**config.mk**
```make
export PLATFORM = ihp-sg13g2
export DESIGN_NAME = usb_data_rx
export DESIGN_NICKNAME = d
export VERILOG_FILES = /design/src/rtl/usb_data_rx_pkg.sv /design/src/rtl/crc16_byte.sv /design/src/rtl/usb_data_rx.sv
export SDC_FILE = /design/constraint.sdc
export NUM_CORES = 1
export LEC_CHECK = 0
export BUFFER_PORTS_ARGS = -buffer_cell sg13g2_buf_2
export CORE_ASPECT_RATIO = 1.2
export CORE_MARGIN = 20
export CORE_UTILIZATION = 58
export CTS_CLUSTER_SIZE = 5
export DETAILED_ROUTE_END_ITERATION = 10
export GPL_ROUTABILITY_DRIVEN = 0
export PLACE_DENSITY = 0.81
export SLEW_MARGIN = 20
export SYNTH_ARGS = -nofsm -noshare
export SYNTH_HDL_FRONTEND = slang
export SYNTH_HIERARCHICAL = 1
export SYNTH_SLANG_ARGS = --single-unit
```
**constraint.sdc**
```tcl
create_clock -name clk -period 2.4 [get_ports clk]
set_input_delay 0.48 -clock clk [delete_from_list [all_inputs] [get_ports clk]]
set_output_delay 0.48 -clock clk [all_outputs]
set_load 0.02 [all_outputs]
```
**src/rtl/usb_data_rx_pkg.sv**
```systemverilog
// Shared types and constants for the USB DATA-packet receive path.
package usb_data_rx_pkg;

    typedef enum logic [7:0] {
        PID_DATA0 = 8'hC3,
        PID_DATA1 = 8'h4B,
        PID_DATA2 = 8'h87,
        PID_MDATA = 8'h0F
    } pid_type_e;

    typedef enum logic [1:0] {
        ST_IDLE,
        ST_PAYLOAD,
        ST_SKIP
    } rx_state_e;

    localparam logic [15:0] CRC16_POLY_REFL = 16'hA001;
    localparam logic [15:0] CRC16_INIT      = 16'hFFFF;
    localparam logic [15:0] CRC16_RESIDUE   = 16'hB001;

    // A PID byte carries its own complement in the upper nibble.
    function automatic logic pid_check(input logic [7:0] pid);
        return pid[7:4] == ~pid[3:0];
    endfunction

endpackage

```
**src/rtl/crc16_byte.sv**
```systemverilog
// One-byte CRC16 update, LSB-first, reflected polynomial; shared with the TX path.
module crc16_byte
    import usb_data_rx_pkg::*;
(
    input  logic [15:0] crc_in,
    input  logic [7:0]  data,
    output logic [15:0] crc_next_c
);

    // Eight unrolled right-shift steps.
    always_comb begin
        crc_next_c = crc_in ^ {8'h00, data};
        for (int i = 0; i < 8; i++) begin
            crc_next_c = crc_next_c[0] ? ((crc_next_c >> 1) ^ CRC16_POLY_REFL)
                                       : (crc_next_c >> 1);
        end
    end

endmodule

```
**src/rtl/usb_data_rx.sv**
```systemverilog
// DATA0/DATA1 receive stage: PID check, payload forwarding, CRC/length status.
module usb_data_rx
    import usb_data_rx_pkg::*;
#(
    parameter int unsigned MAX_LEN = 64
) (
    input  logic                         clk,
    input  logic                         reset,
    input  logic [7:0]                   rx_byte,
    input  logic                         rx_valid,
    input  logic                         rx_sop,
    input  logic                         rx_eop,
    input  logic                         rx_error,
    output logic [7:0]                   data_byte,
    output logic                         data_valid,
    output logic                         pkt_start,
    output logic                         pkt_data1,
    output logic                         pkt_done,
    output logic                         pkt_ok,
    output logic [$clog2(MAX_LEN+1)-1:0] pkt_len
);

    localparam int unsigned LEN_W = $clog2(MAX_LEN + 1);

    rx_state_e          state;
    logic [15:0]        crc;
    logic [15:0]        crc_byte_c;
    logic [7:0]         h0;
    logic [7:0]         h1;
    logic [1:0]         fill;
    logic [LEN_W-1:0]   len;
    logic               ovf;
    logic               err;

    logic               start_c;
    logic               pid_ok_c;
    logic               take_c;
    logic               fwd_try_c;
    logic               fwd_c;
    logic [15:0]        crc_upd_c;
    logic [1:0]         fill_upd_c;
    logic [LEN_W-1:0]   len_upd_c;
    logic               ovf_upd_c;
    logic               err_upd_c;

    crc16_byte u_crc (
        .crc_in     (crc),
        .data       (rx_byte),
        .crc_next_c (crc_byte_c)
    );

    // Datapath view of the current cycle's byte, applied before any end of packet.
    always_comb begin
        start_c    = rx_valid && rx_sop;
        pid_ok_c   = start_c && pid_check(rx_byte) &&
                     ((rx_byte == PID_DATA0) || (rx_byte == PID_DATA1));
        take_c     = (state == ST_PAYLOAD) && rx_valid && !rx_sop && !err && !rx_error;
        fwd_try_c  = take_c && (fill == 2'd2);
        fwd_c      = fwd_try_c && (len != LEN_W'(MAX_LEN));
        crc_upd_c  = take_c ? crc_byte_c : crc;
        fill_upd_c = (take_c && (fill != 2'd2)) ? fill + 2'd1 : fill;
        len_upd_c  = len + LEN_W'(fwd_c);
        ovf_upd_c  = ovf || (fwd_try_c && (len == LEN_W'(MAX_LEN)));
        err_upd_c  = err || rx_error;
    end

    // Packet state machine with hold pipeline, counters, flags and registered outputs.
    always_ff @(posedge clk or posedge reset) begin
        if (reset) begin
            state      <= ST_IDLE;
            crc        <= 16'h0000;
            h0         <= 8'h00;
            h1         <= 8'h00;
            fill       <= 2'd0;
            len        <= '0;
            ovf        <= 1'b0;
            err        <= 1'b0;
            data_byte  <= 8'h00;
            data_valid <= 1'b0;
            pkt_start  <= 1'b0;
            pkt_data1  <= 1'b0;
            pkt_done   <= 1'b0;
            pkt_ok     <= 1'b0;
            pkt_len    <= '0;
        end else begin
            data_valid <= 1'b0;
            pkt_start  <= 1'b0;
            pkt_done   <= 1'b0;

            case (state)
                ST_PAYLOAD: begin
                    crc  <= crc_upd_c;
                    fill <= fill_upd_c;
                    len  <= len_upd_c;
                    ovf  <= ovf_upd_c;
                    err  <= err_upd_c;
                    if (take_c) begin
                        h0 <= rx_byte;
                        h1 <= h0;
                    end
                    if (fwd_c) begin
                        data_byte  <= h1;
                        data_valid <= 1'b1;
                    end
                    if (start_c) begin
                        // New PID mid-packet aborts the current one.
                        pkt_done <= 1'b1;
                        pkt_ok   <= 1'b0;
                        pkt_len  <= len;
                    end else if (rx_eop) begin
                        pkt_done <= 1'b1;
                        pkt_ok   <= (crc_upd_c == CRC16_RESIDUE) && !err_upd_c &&
                                    !ovf_upd_c && (fill_upd_c == 2'd2);
                        pkt_len  <= len_upd_c;
                        state    <= ST_IDLE;
                    end
                end
                default: begin
                    if (rx_eop) begin
                        state <= ST_IDLE;
                    end
                end
            endcase

            // PID evaluation is identical from every state.
            if (start_c) begin
                if (pid_ok_c) begin
                    state     <= ST_PAYLOAD;
                    pkt_start <= 1'b1;
                    pkt_data1 <= (rx_byte == PID_DATA1);
                    crc       <= CRC16_INIT;
                    fill      <= 2'd0;
                    len       <= '0;
                    ovf       <= 1'b0;
                    err       <= 1'b0;
                    if (rx_eop) begin
                        pkt_done <= 1'b1;
                        pkt_ok   <= 1'b0;
                        pkt_len  <= '0;
                    end
                end else begin
                    state <= ST_SKIP;
                end
                if (rx_eop) begin
                    state <= ST_IDLE;
                end
            end
        end
    end

endmodule
```
Word-level counts from Yosys, hierarchy flattened
Cells that the tools add are included.
{"block": "totals", "regBits": 65, "inputBits": 14, "out_inout_bits": 20, "elab_cells": 114}
{"block": "classes", "addsub": 2, "eq_ne": 10, "n_mux": 51, "bitwise": 10, "reduce_logical": 26}
{"cell": "$mux 16", "n": 12}
{"cell": "$mux 7", "n": 9}
{"cell": "$not 2->3", "n": 8}
{"cell": "$mux 1", "n": 22}
{"cell": "$eq 16x16->1 const B", "n": 1}
{"cell": "$mux 2", "n": 8}
{"cell": "$xor 16x8->16", "n": 1}
{"cell": "$logic_and 1x1->1", "n": 14}
{"cell": "$eq 8x7->1 const B", "n": 1}
{"cell": "$eq 8x8->1 const B", "n": 1}
{"cell": "$add 7x1->7", "n": 1}
{"cell": "$eq 7x7->1 const B", "n": 1}
{"cell": "$ne 7x7->1 const B", "n": 1}
{"cell": "$reduce_and 2->1", "n": 3}
{"cell": "$logic_not 1->1", "n": 5}
{"cell": "$eq 2x2->1 const B", "n": 2}
{"cell": "$eq 4x4->1", "n": 1}
{"cell": "$not 4->4", "n": 1}
{"cell": "$logic_or 1x1->1", "n": 3}
{"cell": "$add 2x1->2 const B", "n": 1}
{"cell": "$eq 2x1->1 const B", "n": 1}
{"cell": "$ne 2x2->1 const B", "n": 1}
{"cell": "$reduce_bool 2->1", "n": 1}

Logic depth before layout (Yosys ltp)
Gate-level depths: netlist of run 1.
{"block": "depth", "ltp_word": 28, "ltp_mapped": 10, "ltp_nobuf": 10}

Hierarchy
Netlist of run 1, hierarchy kept.
{"module": "usb_data_rx", "n_inst": 1, "cells_each": 296, "area_each_um2": 5521.1, "seq_area_each_um2": 3184.3}
{"module": "crc16_byte", "n_inst": 1, "cells_each": 28, "area_each_um2": 370.1, "seq_area_each_um2": 0.0}

Worst setup path after synthesis of run 1
No wires, ideal clock.
{"block": "synth_path", "path_kind": "input to register", "startpoint": "in rx_byte[2]", "endpoint": "reg pkt_ok", "setup_ns": 0.117, "t_arrival_ns": 1.728, "t_required_ns": 2.283, "path_slack_ns": 0.555, "path_stages": 10, "n_path_buf": 0, "path_cell_list": "xor2_1 > xnor2_1 > xor2_1 > xnor2_1 > xor2_1 > inv_1 > nor4_1 > nand4_1 > a221oi_1 > a21o_1"}
{"block": "synth_between", "elab_cells_between_ends": 32, "classes_between": "4 x eq/ne; 15 x mux; 7 x bitwise; 6 x reduce/logical"}
{"element": "start, declared", "line": "usb_data_rx.sv:9", "text": "input logic [7:0] rx_byte,"}
{"element": "$xor 16x8->16 *", "line": "crc16_byte.sv:12", "text": "crc_next_c = crc_in ^ {8'h00, data};"}
{"element": "$mux 16 *", "line": "crc16_byte.sv:14", "text": "crc_next_c = crc_next_c[0] ? ((crc_next_c >> 1) ^ CRC16_POLY_REFL)"}
{"element": "$not 2->3 (no line)"}
{"element": "$mux 16 * (7 in series)", "line": "crc16_byte.sv:14"}
{"element": "net crc_byte_c[9]", "line": "usb_data_rx.sv:27", "text": "logic [15:0] crc_byte_c;"}
{"element": "$mux 16 *", "line": "usb_data_rx.sv:60", "text": "crc_upd_c = take_c ? crc_byte_c : crc;"}
{"element": "$eq 16x16->1 *", "line": "usb_data_rx.sv:112", "text": "pkt_ok <= (crc_upd_c == CRC16_RESIDUE) && !err_upd_c &&"}
{"element": "$logic_and 1x1->1 * (2 in series)", "line": "usb_data_rx.sv:112"}
{"element": "$logic_and 1x1->1 *", "line": "usb_data_rx.sv:113", "text": "!ovf_upd_c && (fill_upd_c == 2'd2);"}
{"element": "$mux 1 *", "line": "usb_data_rx.sv:110", "text": "end else if (rx_eop) begin"}
{"element": "$mux 1 *", "line": "usb_data_rx.sv:105", "text": "if (start_c) begin"}
{"element": "$mux 1 *", "line": "usb_data_rx.sv:90", "text": "case (state)"}
{"element": "$mux 1", "line": "usb_data_rx.sv:136", "text": "if (rx_eop) begin"}
{"element": "$mux 1", "line": "usb_data_rx.sv:127", "text": "if (pid_ok_c) begin"}
{"element": "$mux 1 *", "line": "usb_data_rx.sv:126", "text": "if (start_c) begin"}
{"element": "end signal, assigned", "line": "usb_data_rx.sv:112"}
{"element": "end, declared", "line": "usb_data_rx.sv:19", "text": "output logic pkt_ok,"}
The timed path passes the listed nets; every way through them passes the cells marked *.
A chain may end at the register's enable or synchronous reset.

Worst setup path in the final report of run 1
{"block": "layout_path", "startpoint": "reg crc[5]", "endpoint": "reg pkt_ok"}
{"block": "layout_between", "elab_cells_between_ends": 22, "classes_between": "1 x eq/ne; 15 x mux; 3 x bitwise; 3 x reduce/logical"}
{"element": "start, declared", "line": "usb_data_rx.sv:26", "text": "logic [15:0] crc;"}
{"element": "start signal, assigned", "line": "usb_data_rx.sv:92", "text": "crc <= crc_upd_c;"}
{"element": "$xor 16x8->16 *", "line": "crc16_byte.sv:12"}
{"element": "$mux 16 * (4 in series)", "line": "crc16_byte.sv:14"}
{"element": "$not 2->3 (no line)"}
{"element": "$mux 16 * (4 in series)", "line": "crc16_byte.sv:14"}
{"element": "net crc_byte_c[11]", "line": "usb_data_rx.sv:27"}
{"element": "$mux 16 *", "line": "usb_data_rx.sv:60"}
{"element": "$eq 16x16->1 *", "line": "usb_data_rx.sv:112"}
{"element": "$logic_and 1x1->1 * (2 in series)", "line": "usb_data_rx.sv:112"}
{"element": "$logic_and 1x1->1 *", "line": "usb_data_rx.sv:113"}
{"element": "$mux 1 *", "line": "usb_data_rx.sv:110"}
{"element": "$mux 1 *", "line": "usb_data_rx.sv:105"}
{"element": "$mux 1 *", "line": "usb_data_rx.sv:90"}
{"element": "$mux 1", "line": "usb_data_rx.sv:136"}
{"element": "$mux 1", "line": "usb_data_rx.sv:127"}
{"element": "$mux 1 *", "line": "usb_data_rx.sv:126"}
Marks and branches as above.

==> summary.md, run 1 <==
| Metric | Value |
|---|---|
| Max-fanout violation count | 1 |
| Final Cycle Share | 77.7% |
| Clock root buffer master | buf_4 |
| Metal3 usage | 10.7% |
| IO Port Bufs | 33 |
| Initial Utilization | between 60% and 70% |
| Fin crit period | 1.86 ns |
| Drt total wl | 10500 um |
| 1st-iter DRT viols | 171 |
| Leak pwr | 231 nW |
| Critical path startpoint category | flop |
| Drt pass-1 iters | 4 |
| Mapped cell area | 0.00589 mm^2 |
| Post CTS Setup Buffer Count | 0 |
| Layout cell share with drive strength beyond 1 | 14.8% |
| Slowest-stage cell, CP | dfrbpq_1 |
| Synth Register Bits | 65 |
| FMAX | around 540 MHz |
| Worst slew margin | 84.4% |
| Violated checks | fanout limit |
| Seq/Total Area, Yosys | 54.1% |
| Crit-path most repeated cell | xor2_1 |
| Final setup fails | 0 |
| DRC | 0 |
| Crit path largest cell delay | 0.22 ns |
| # IOs | 34 |
| Buf+Inv Stages, Crit Path | 1 |
| CP top delay family | XOR/XNOR gates |
| Fin nets | 400 |
| Cts bufs inserted | 17 |
| Worst Tran Pin Value | 0.392 ns |
| CTS tree | done |
| Later-pin clock latency in the skew report | 0.33 ns |
| Skew final | 0.00540 ns |
| Die height | 150 um |
| Max-cap violations | 0 |
| Die area | 0.0199 mm^2 |
| Status | finished with violations |
| Syn Area/Cell | 18.2 um^2 |
| Core region area | slightly below 0.01 mm^2 |
| Post-Syn Nets | 338 |
| Critical path type | reg -> reg |
| Ant diodes | 0 |
| # fillers | 430 |
| GRT Max-Usage Layer | Metal2 |
| Crit-path max FO | 3 |
| Hold Buf Count CTS | 0 |
| Synth warn | 4 |
| First-pass GRT wire length | roughly 17000 um |
| Hold Fails Final Rpt | 0 |
| WHS | 0.280 ns |
| Required @ worst endpoint | ~2.6 ns |
| Largest net degree at the start of global routing | 17 |
| Hold crit path type | reg -> reg |
| H-Tree Depth | 4 |
| Routed vias/inst | 6.42 |
| Initial antenna violation count | 0 |
| Tap cells | 0 |
| Clock slew at reported path FFs | ~0.03 ns |
| Slew Limit Fails | 0 |
| # rows | 28 |
| Metal2 Track Usage GR | 21.6% |
| Unrepaired setup endpoints after global routing | no |
| Post-synth cell types | 31 |
| Worst VDD drop | 2.75 mV |
| Cts repair resizes | 0 |
| Vias in the first global route | about 2600 |
| Longest Clk Path Bufs | 2 |
| Leading cell type in the layout, fill and taps excluded | dfrbpq_1 |
| Die W | 132 um |
| Most frequent cells in the layout | dfrbpq_1 (65), nand2_1 (44), buf_2 (35), inv_1 (28), buf_1 (28) |
| Area growth syn-to-layout | 14.0% |
| Nature of the critical path endpoint | flop |
| All-Layer GR Usage | 7.68% |
| Post-synthesis cell count | 324 |
| WL/cell | approximately 26 um |
| Via count | roughly 2600 |
| Chain of cells forming the critical path | xor2_1, xnor2_1, xor2_1, xnor2_1, xor2_1, inv_1, nor4_1, nand4_1, a221oi_1, a21o_1 |
| Clock sinks | 65 |
| DRT antenna net count | 0 |
| Metal4 Usage GRT | 0% |
| Overflow after GRT | 0 |
| Worst endpoint data arrival time | 2.07 ns |
| HPWL after detailed placement | 7970 um |
| P per Cell Area | 385 mW/mm^2 |
| Setup tns final | 0 ns |
sequential cells by signal, summed over array words and instances, names as in the netlist, 2 cells and up:
register   count
crc           16
data_byte      8
h0             8
fill           2
len            7
h1             8
pkt_len        7
state          2
stage by stage:
stage	utilization [%]	instance area, um^2	total power [mW]	cells	setup WS (ns)
floorplan	-	5890	1.71	324	0.555
global placement	64.3	6240	1.76	367	0.382
detailed placement	64.3	6240	1.76	367	0.286
CTS	69.2	6720	2.60	399	0.547
global route	69.2	6720	2.67	399	0.454
finish	69.2	6720	2.59	399	0.535
cell type report:
class | instances | area, um^2 | area share [%]
Clock buffer | 17 | 392 | 5.83
Clock inverter | 15 | 81.6 | 1.22
Inverter | 15 | 85.3 | 1.27
Multi-Input combinational cell | 224 | 2450 | 36.5
Sequential cell | 65 | 3180 | 47.4
Timing Repair Buffer | 63 | 521 | 7.75
Yosys cell counts:
library cell	number	area (um^2)
a21o_1	4	50.8
a21oi_1	14	127
a221oi_1	8	116
a22oi_1	2	21.7
and2_1	2	18.1
and3_1	3	38.1
and4_1	3	43.5
buf_1	15	109
buf_2	4	36.3
buf_8	1	23.6
dfrbpq_1	65	3180
inv_1	13	70.8
inv_2	2	14.5
mux2_1	25	454
nand2_1	44	319
nand2_2	2	21.8
nand2b_1	7	63.5
nand3_1	20	181
nand3b_1	2	25.4
nand4_1	8	87.1
nor2_1	20	145
nor2b_1	1	9.07
nor2b_2	2	25.4
nor3_1	4	36.3
nor4_1	7	76.2
nor4_2	1	21.8
o21ai_1	14	127
or2_1	1	9.07
or4_1	1	14.5
xnor2_1	18	261
xor2_1	11	160
cells by family (layout without fill, tap and decap cells):
| kind of cell | count (synthesis) | after routing | share of synthesized area (%) |
|---|---|---|---|
| AND/OR/NAND/NOR | 128 | 128 | 19.3 |
| flip-flops | 65 | 65 | 54.1 |
| AO/OA/AOI/OAI | 42 | 42 | 7.51 |
| multiplexers | 25 | 25 | 7.70 |
| buffers and inverters | 35 | 110 | 4.31 |
| XOR/XNOR | 29 | 29 | 7.15 |
power breakdown:
part | internal [mW] | switching, mW
logic | 0.0905 | 0.131
registers | 1.51 | 0.0238
clock network | 0.520 | 0.312
worst min-delay path: cells and delay by family (launching register included):
kind	cells	cell delay, ns
compound gates	1	0.04
flops	1	0.17
simple gates	1	0.03
per-layer routing:
layer   wire, um  vias to the layer above
Metal4       555                        0
Metal1         -                     1303
Metal3      4200                       84
Metal2      5750                     1174
Metal5         0                        -
path summary, 6_finish.rpt:
check,from,endpoint,slack (ns),cells after the start
hold reg to reg,err$_DFF_PP0_,err$_DFF_PP0_,0.28,2
setup / recovery,crc[5]$_DFF_PP0_,pkt_ok$_DFF_PP0_,0.54,10
max in group asynchronous,reset,crc[0]$_DFF_PP0_,1.32,5
min in group asynchronous,reset,h1[1]$_DFFE_PP0P_,0.44,2
hold / removal,err$_DFF_PP0_,err$_DFF_PP0_,0.28,2
setup reg to reg,crc[5]$_DFF_PP0_,pkt_ok$_DFF_PP0_,0.54,10
Note: power is estimated with default switching activity, not from simulation.
==> inputs of run 2 (changes only) <==
--- a/config.mk
+++ b/config.mk
@@ -5,14 +5,15 @@
 export SDC_FILE = /design/constraint.sdc
 export NUM_CORES = 1
 export LEC_CHECK = 0
+export ABC_AREA = 1
 export BUFFER_PORTS_ARGS = -buffer_cell sg13g2_buf_2
 export CORE_ASPECT_RATIO = 1.2
 export CORE_MARGIN = 20
-export CORE_UTILIZATION = 58
+export CORE_UTILIZATION = 59
 export CTS_CLUSTER_SIZE = 5
 export DETAILED_ROUTE_END_ITERATION = 10
 export GPL_ROUTABILITY_DRIVEN = 0
-export PLACE_DENSITY = 0.81
+export PLACE_DENSITY = 0.82
 export SLEW_MARGIN = 20
 export SYNTH_ARGS = -nofsm -noshare
 export SYNTH_HDL_FRONTEND = slang
==> constraint.sdc (replaced) <==
create_clock -name clk -period 1.9 [get_ports clk]
set_input_delay 0.38 -clock clk [delete_from_list [all_inputs] [get_ports clk]]
set_output_delay 0.38 -clock clk [all_outputs]
set_load 0.02 [all_outputs]
==> summary.md, run 2 <==
| Metric | Value |
|---|---|
| Later-pin clock latency in the skew report | 0.33 ns |
| Clock slew at reported path FFs | 0.03 ns |
| Post-layout total power | 3.23 mW |
| Fin crit period | between 1.5 and 2 ns |
| Final setup fails | 0 |
| # rows | 28 |
| Final Util | a little under three quarters |
| Final Cycle Share | 83.9% |
| P per Cell Area | 464 mW/mm^2 |
| Worst endpoint data arrival time | about 1.8 ns |
| Post-Syn Nets | 401 |
| Hold Buf Count CTS | 0 |
| Drt total wl | 9840 um |
| Synth warn | 4 |
| Crit path largest cell delay | 0.22 ns |
| Syn Area/Cell | 15.6 um^2 |
| DRT antenna net count | 0 |
| Vias in the first global route | 2693 |
| Post-route worst setup slack | 0.305 ns |
| Crit-path most repeated cell | nand2_1 |
| Worst Hold Depth | 2 |
| Unrepaired setup endpoints after global routing | no |
| Setup tns final | 0 ns |
| Top cells by count, synth | dfrbpq_1 (65), nand2_1 (59), nor2_1 (43) |
| Cts repair resizes | 0 |
| Yosys top cell by area | dfrbpq_1 |
| Slowest-stage cell, CP | dfrbpq_1 |
| FMAX | 627 MHz |
| HPWL after detailed placement | ~7500 um |
| Power share of the sequential group | 58.8% |
| Most numerous cell in the Yosys netlist | dfrbpq_1 |
| Worst Tran Pin Value | 0.289 ns |
| Clock root buffer master | buf_4 |
| Area growth syn-to-layout | 15.5% |
| Final Non-Filler Cells | 471 |
| 1st-iter DRT viols | around 150 |
| Most frequent cells in the layout | dfrbpq_1 (65), nand2_1 (59), inv_1 (56), nor2_1 (43), buf_2 (38) |
| Placed insts | 439 |
| Die W | 132 um |
| Leading cell type in the layout, fill and taps excluded | dfrbpq_1 |
| Dpl cell area | 0.00649 mm^2 |
| Tap cells | 0 |
| Seq/Total Area, Yosys | a little over half |
| Required @ worst endpoint | around 2.1 ns |
| Drt pass-1 iters | 4 |
| Post-synth top flop | dfrbpq_1 |
| # IOs | 34 |
| Worst slew margin | 88.5% |
| CTS tree | done |
| Post-synthesis cell count | 387 |
| Cts bufs inserted | 17 |
| Clock sinks | 65 |
| H-Tree Depth | 4 |
| Critical path startpoint category | flop |
| WL/cell | approximately 21 um |
| Yosys top cell area share | about 53% |
| Sw Ratio | 17.6% |
| Initial antenna violation count | 0 |
| Core region area | 0.00970 mm^2 |
| Critical path type | reg -> reg |
| Nature of the critical path endpoint | flop |
| Mapped cell area | 0.00603 mm^2 |
| Clock power frac | 32.6% |
| Post-synth cell types | 25 |
| Synth area leaders | dfrbpq_1 (53%), nand2_1 (7.1%), xnor2_1 (5.3%) |
| Routed vias/inst | just under 6 |
| Skew final | roughly 0.0037 ns |
| Via count | 2729 |
| IO Port Bufs | 33 |
| Switching power | 569 uW |
| Synth Register Bits | 65 |
| Layout cell share with drive strength beyond 1 | between 10 and 15% |
| Violated checks | fanout limit |
| Crit-path max FO | 5 |
| Ant diodes | 0 |
| Post CTS Setup Buffer Count | 0 |
| Longest Clk Path Bufs | 2 |
| Leak pwr | 213 nW |
| All-Layer GR Usage | 7.29% |
| Comb pwr share | 8.6% |
| Largest net degree at the start of global routing | 17 |
| WHS | between 0.15 and 0.2 ns |
| Hold Fails Final Rpt | 0 |
| Most flop-heavy register | crc |
| First-pass GRT wire length | 16000 um |
| Final Instance Area | 0.00696 mm^2 |
| Die height | 151 um |
| Status | finished with violations |
| Setup WS pre-CTS | 0.0967 ns |
| Initial Utilization | between 60% and 70% |
| Chain of cells forming the critical path | xor2_1, nand2_1, nand2_1, xnor2_1, nand2_1, nand3_1, nand3_1, nand2_1, nand2b_1, o21ai_1, nand2b_1, nor3_1, nand3_1, nand2_1 |
| DRC | 0 |
| Max-fanout violation count | 1 |
| Worst Reg-to-Reg Cells | 14 |
| Fin nets | between 400 and 500 |
| Max-cap violations | 0 |
| Overflow after GRT | 0 |
| Die area | 0.0199 mm^2 |
| Worst VDD drop | around 3.5 mV |
| Max reg flops | 16 |
| Internal power | 2.66 mW |
| Hold crit path type | in -> reg |
| Slew Limit Fails | 0 |
[run 2: cell types whose count changed after synthesis, sizes merged, moves of 8 or more]
cell / before / now
a21oi: 14 / 22
mux2: 25 / 6
nor2: 20 / 45
nand2: 46 / 64
o21ai: 14 / 32
nand2b: 7 / 20
nor4: 8 / 0
inv: 15 / 43
[run 2: kinds of logic after synthesis]
logic type | count (synthesis) | share of synthesized area, %
mux | 6 | 1.81
simple gates | 166 | 22.5
flops | 65 | 52.8
buf+inv | 59 | 5.93
xor+xnor | 30 | 7.22
compound gates | 61 | 9.72
[run 2: path summary, 6_finish.rpt]
kind	from	to	slack (ns)
setup / recovery	crc[0]$_DFF_PP0_	pkt_ok$_DFF_PP0_	0.31
hold / removal	rx_eop	state[0]$_DFFE_PP0P_	0.18
setup reg to reg	crc[0]$_DFF_PP0_	pkt_ok$_DFF_PP0_	0.31
hold reg to reg	err$_DFF_PP0_	err$_DFF_PP0_	0.29
max in group asynchronous	reset	h0[3]$_DFFE_PP0P_	1.06
min in group asynchronous	reset	len[5]$_DFF_PP0_	0.37
[run 2: worst max-delay path, delay by kind of cell, from the launching register on]
family / cells / cell delay, ns
AND/OR/NAND/NOR: 11 / 0.91
flip-flops: 1 / 0.22
XOR/XNOR: 2 / 0.29
AO/OA/AOI/OAI: 1 / 0.06
[run 2: layer usage]
metal   wire (um)  track usage (%)
Metal4        425            0.220
Metal2       5340             19.4
Metal5          0                0
Metal3       4080             10.8
[run 2: power groups by stage]
| stage | logic, mW | clock network, mW | registers (mW) |
|---|---|---|---|
| after floorplan | 0.202 | 0 | 1.92 |
| after global placement | 0.270 | 0 | 1.92 |
| after detailed placement | 0.274 | 0 | 1.92 |
| after CTS | 0.277 | 1.07 | 1.90 |
| after global routing | 0.307 | 1.13 | 1.90 |
| final | 0.278 | 1.05 | 1.90 |
[run 2: layout make-up]
type | instances | area, um^2
sequential | 65 | 3180
fill | 446 | 2740
multi-input combinational | 263 | 2490
timing repair buffer | 68 | 579
clock buffer | 17 | 392
inverter | 43 | 238
clock inverter | 15 | 81.6
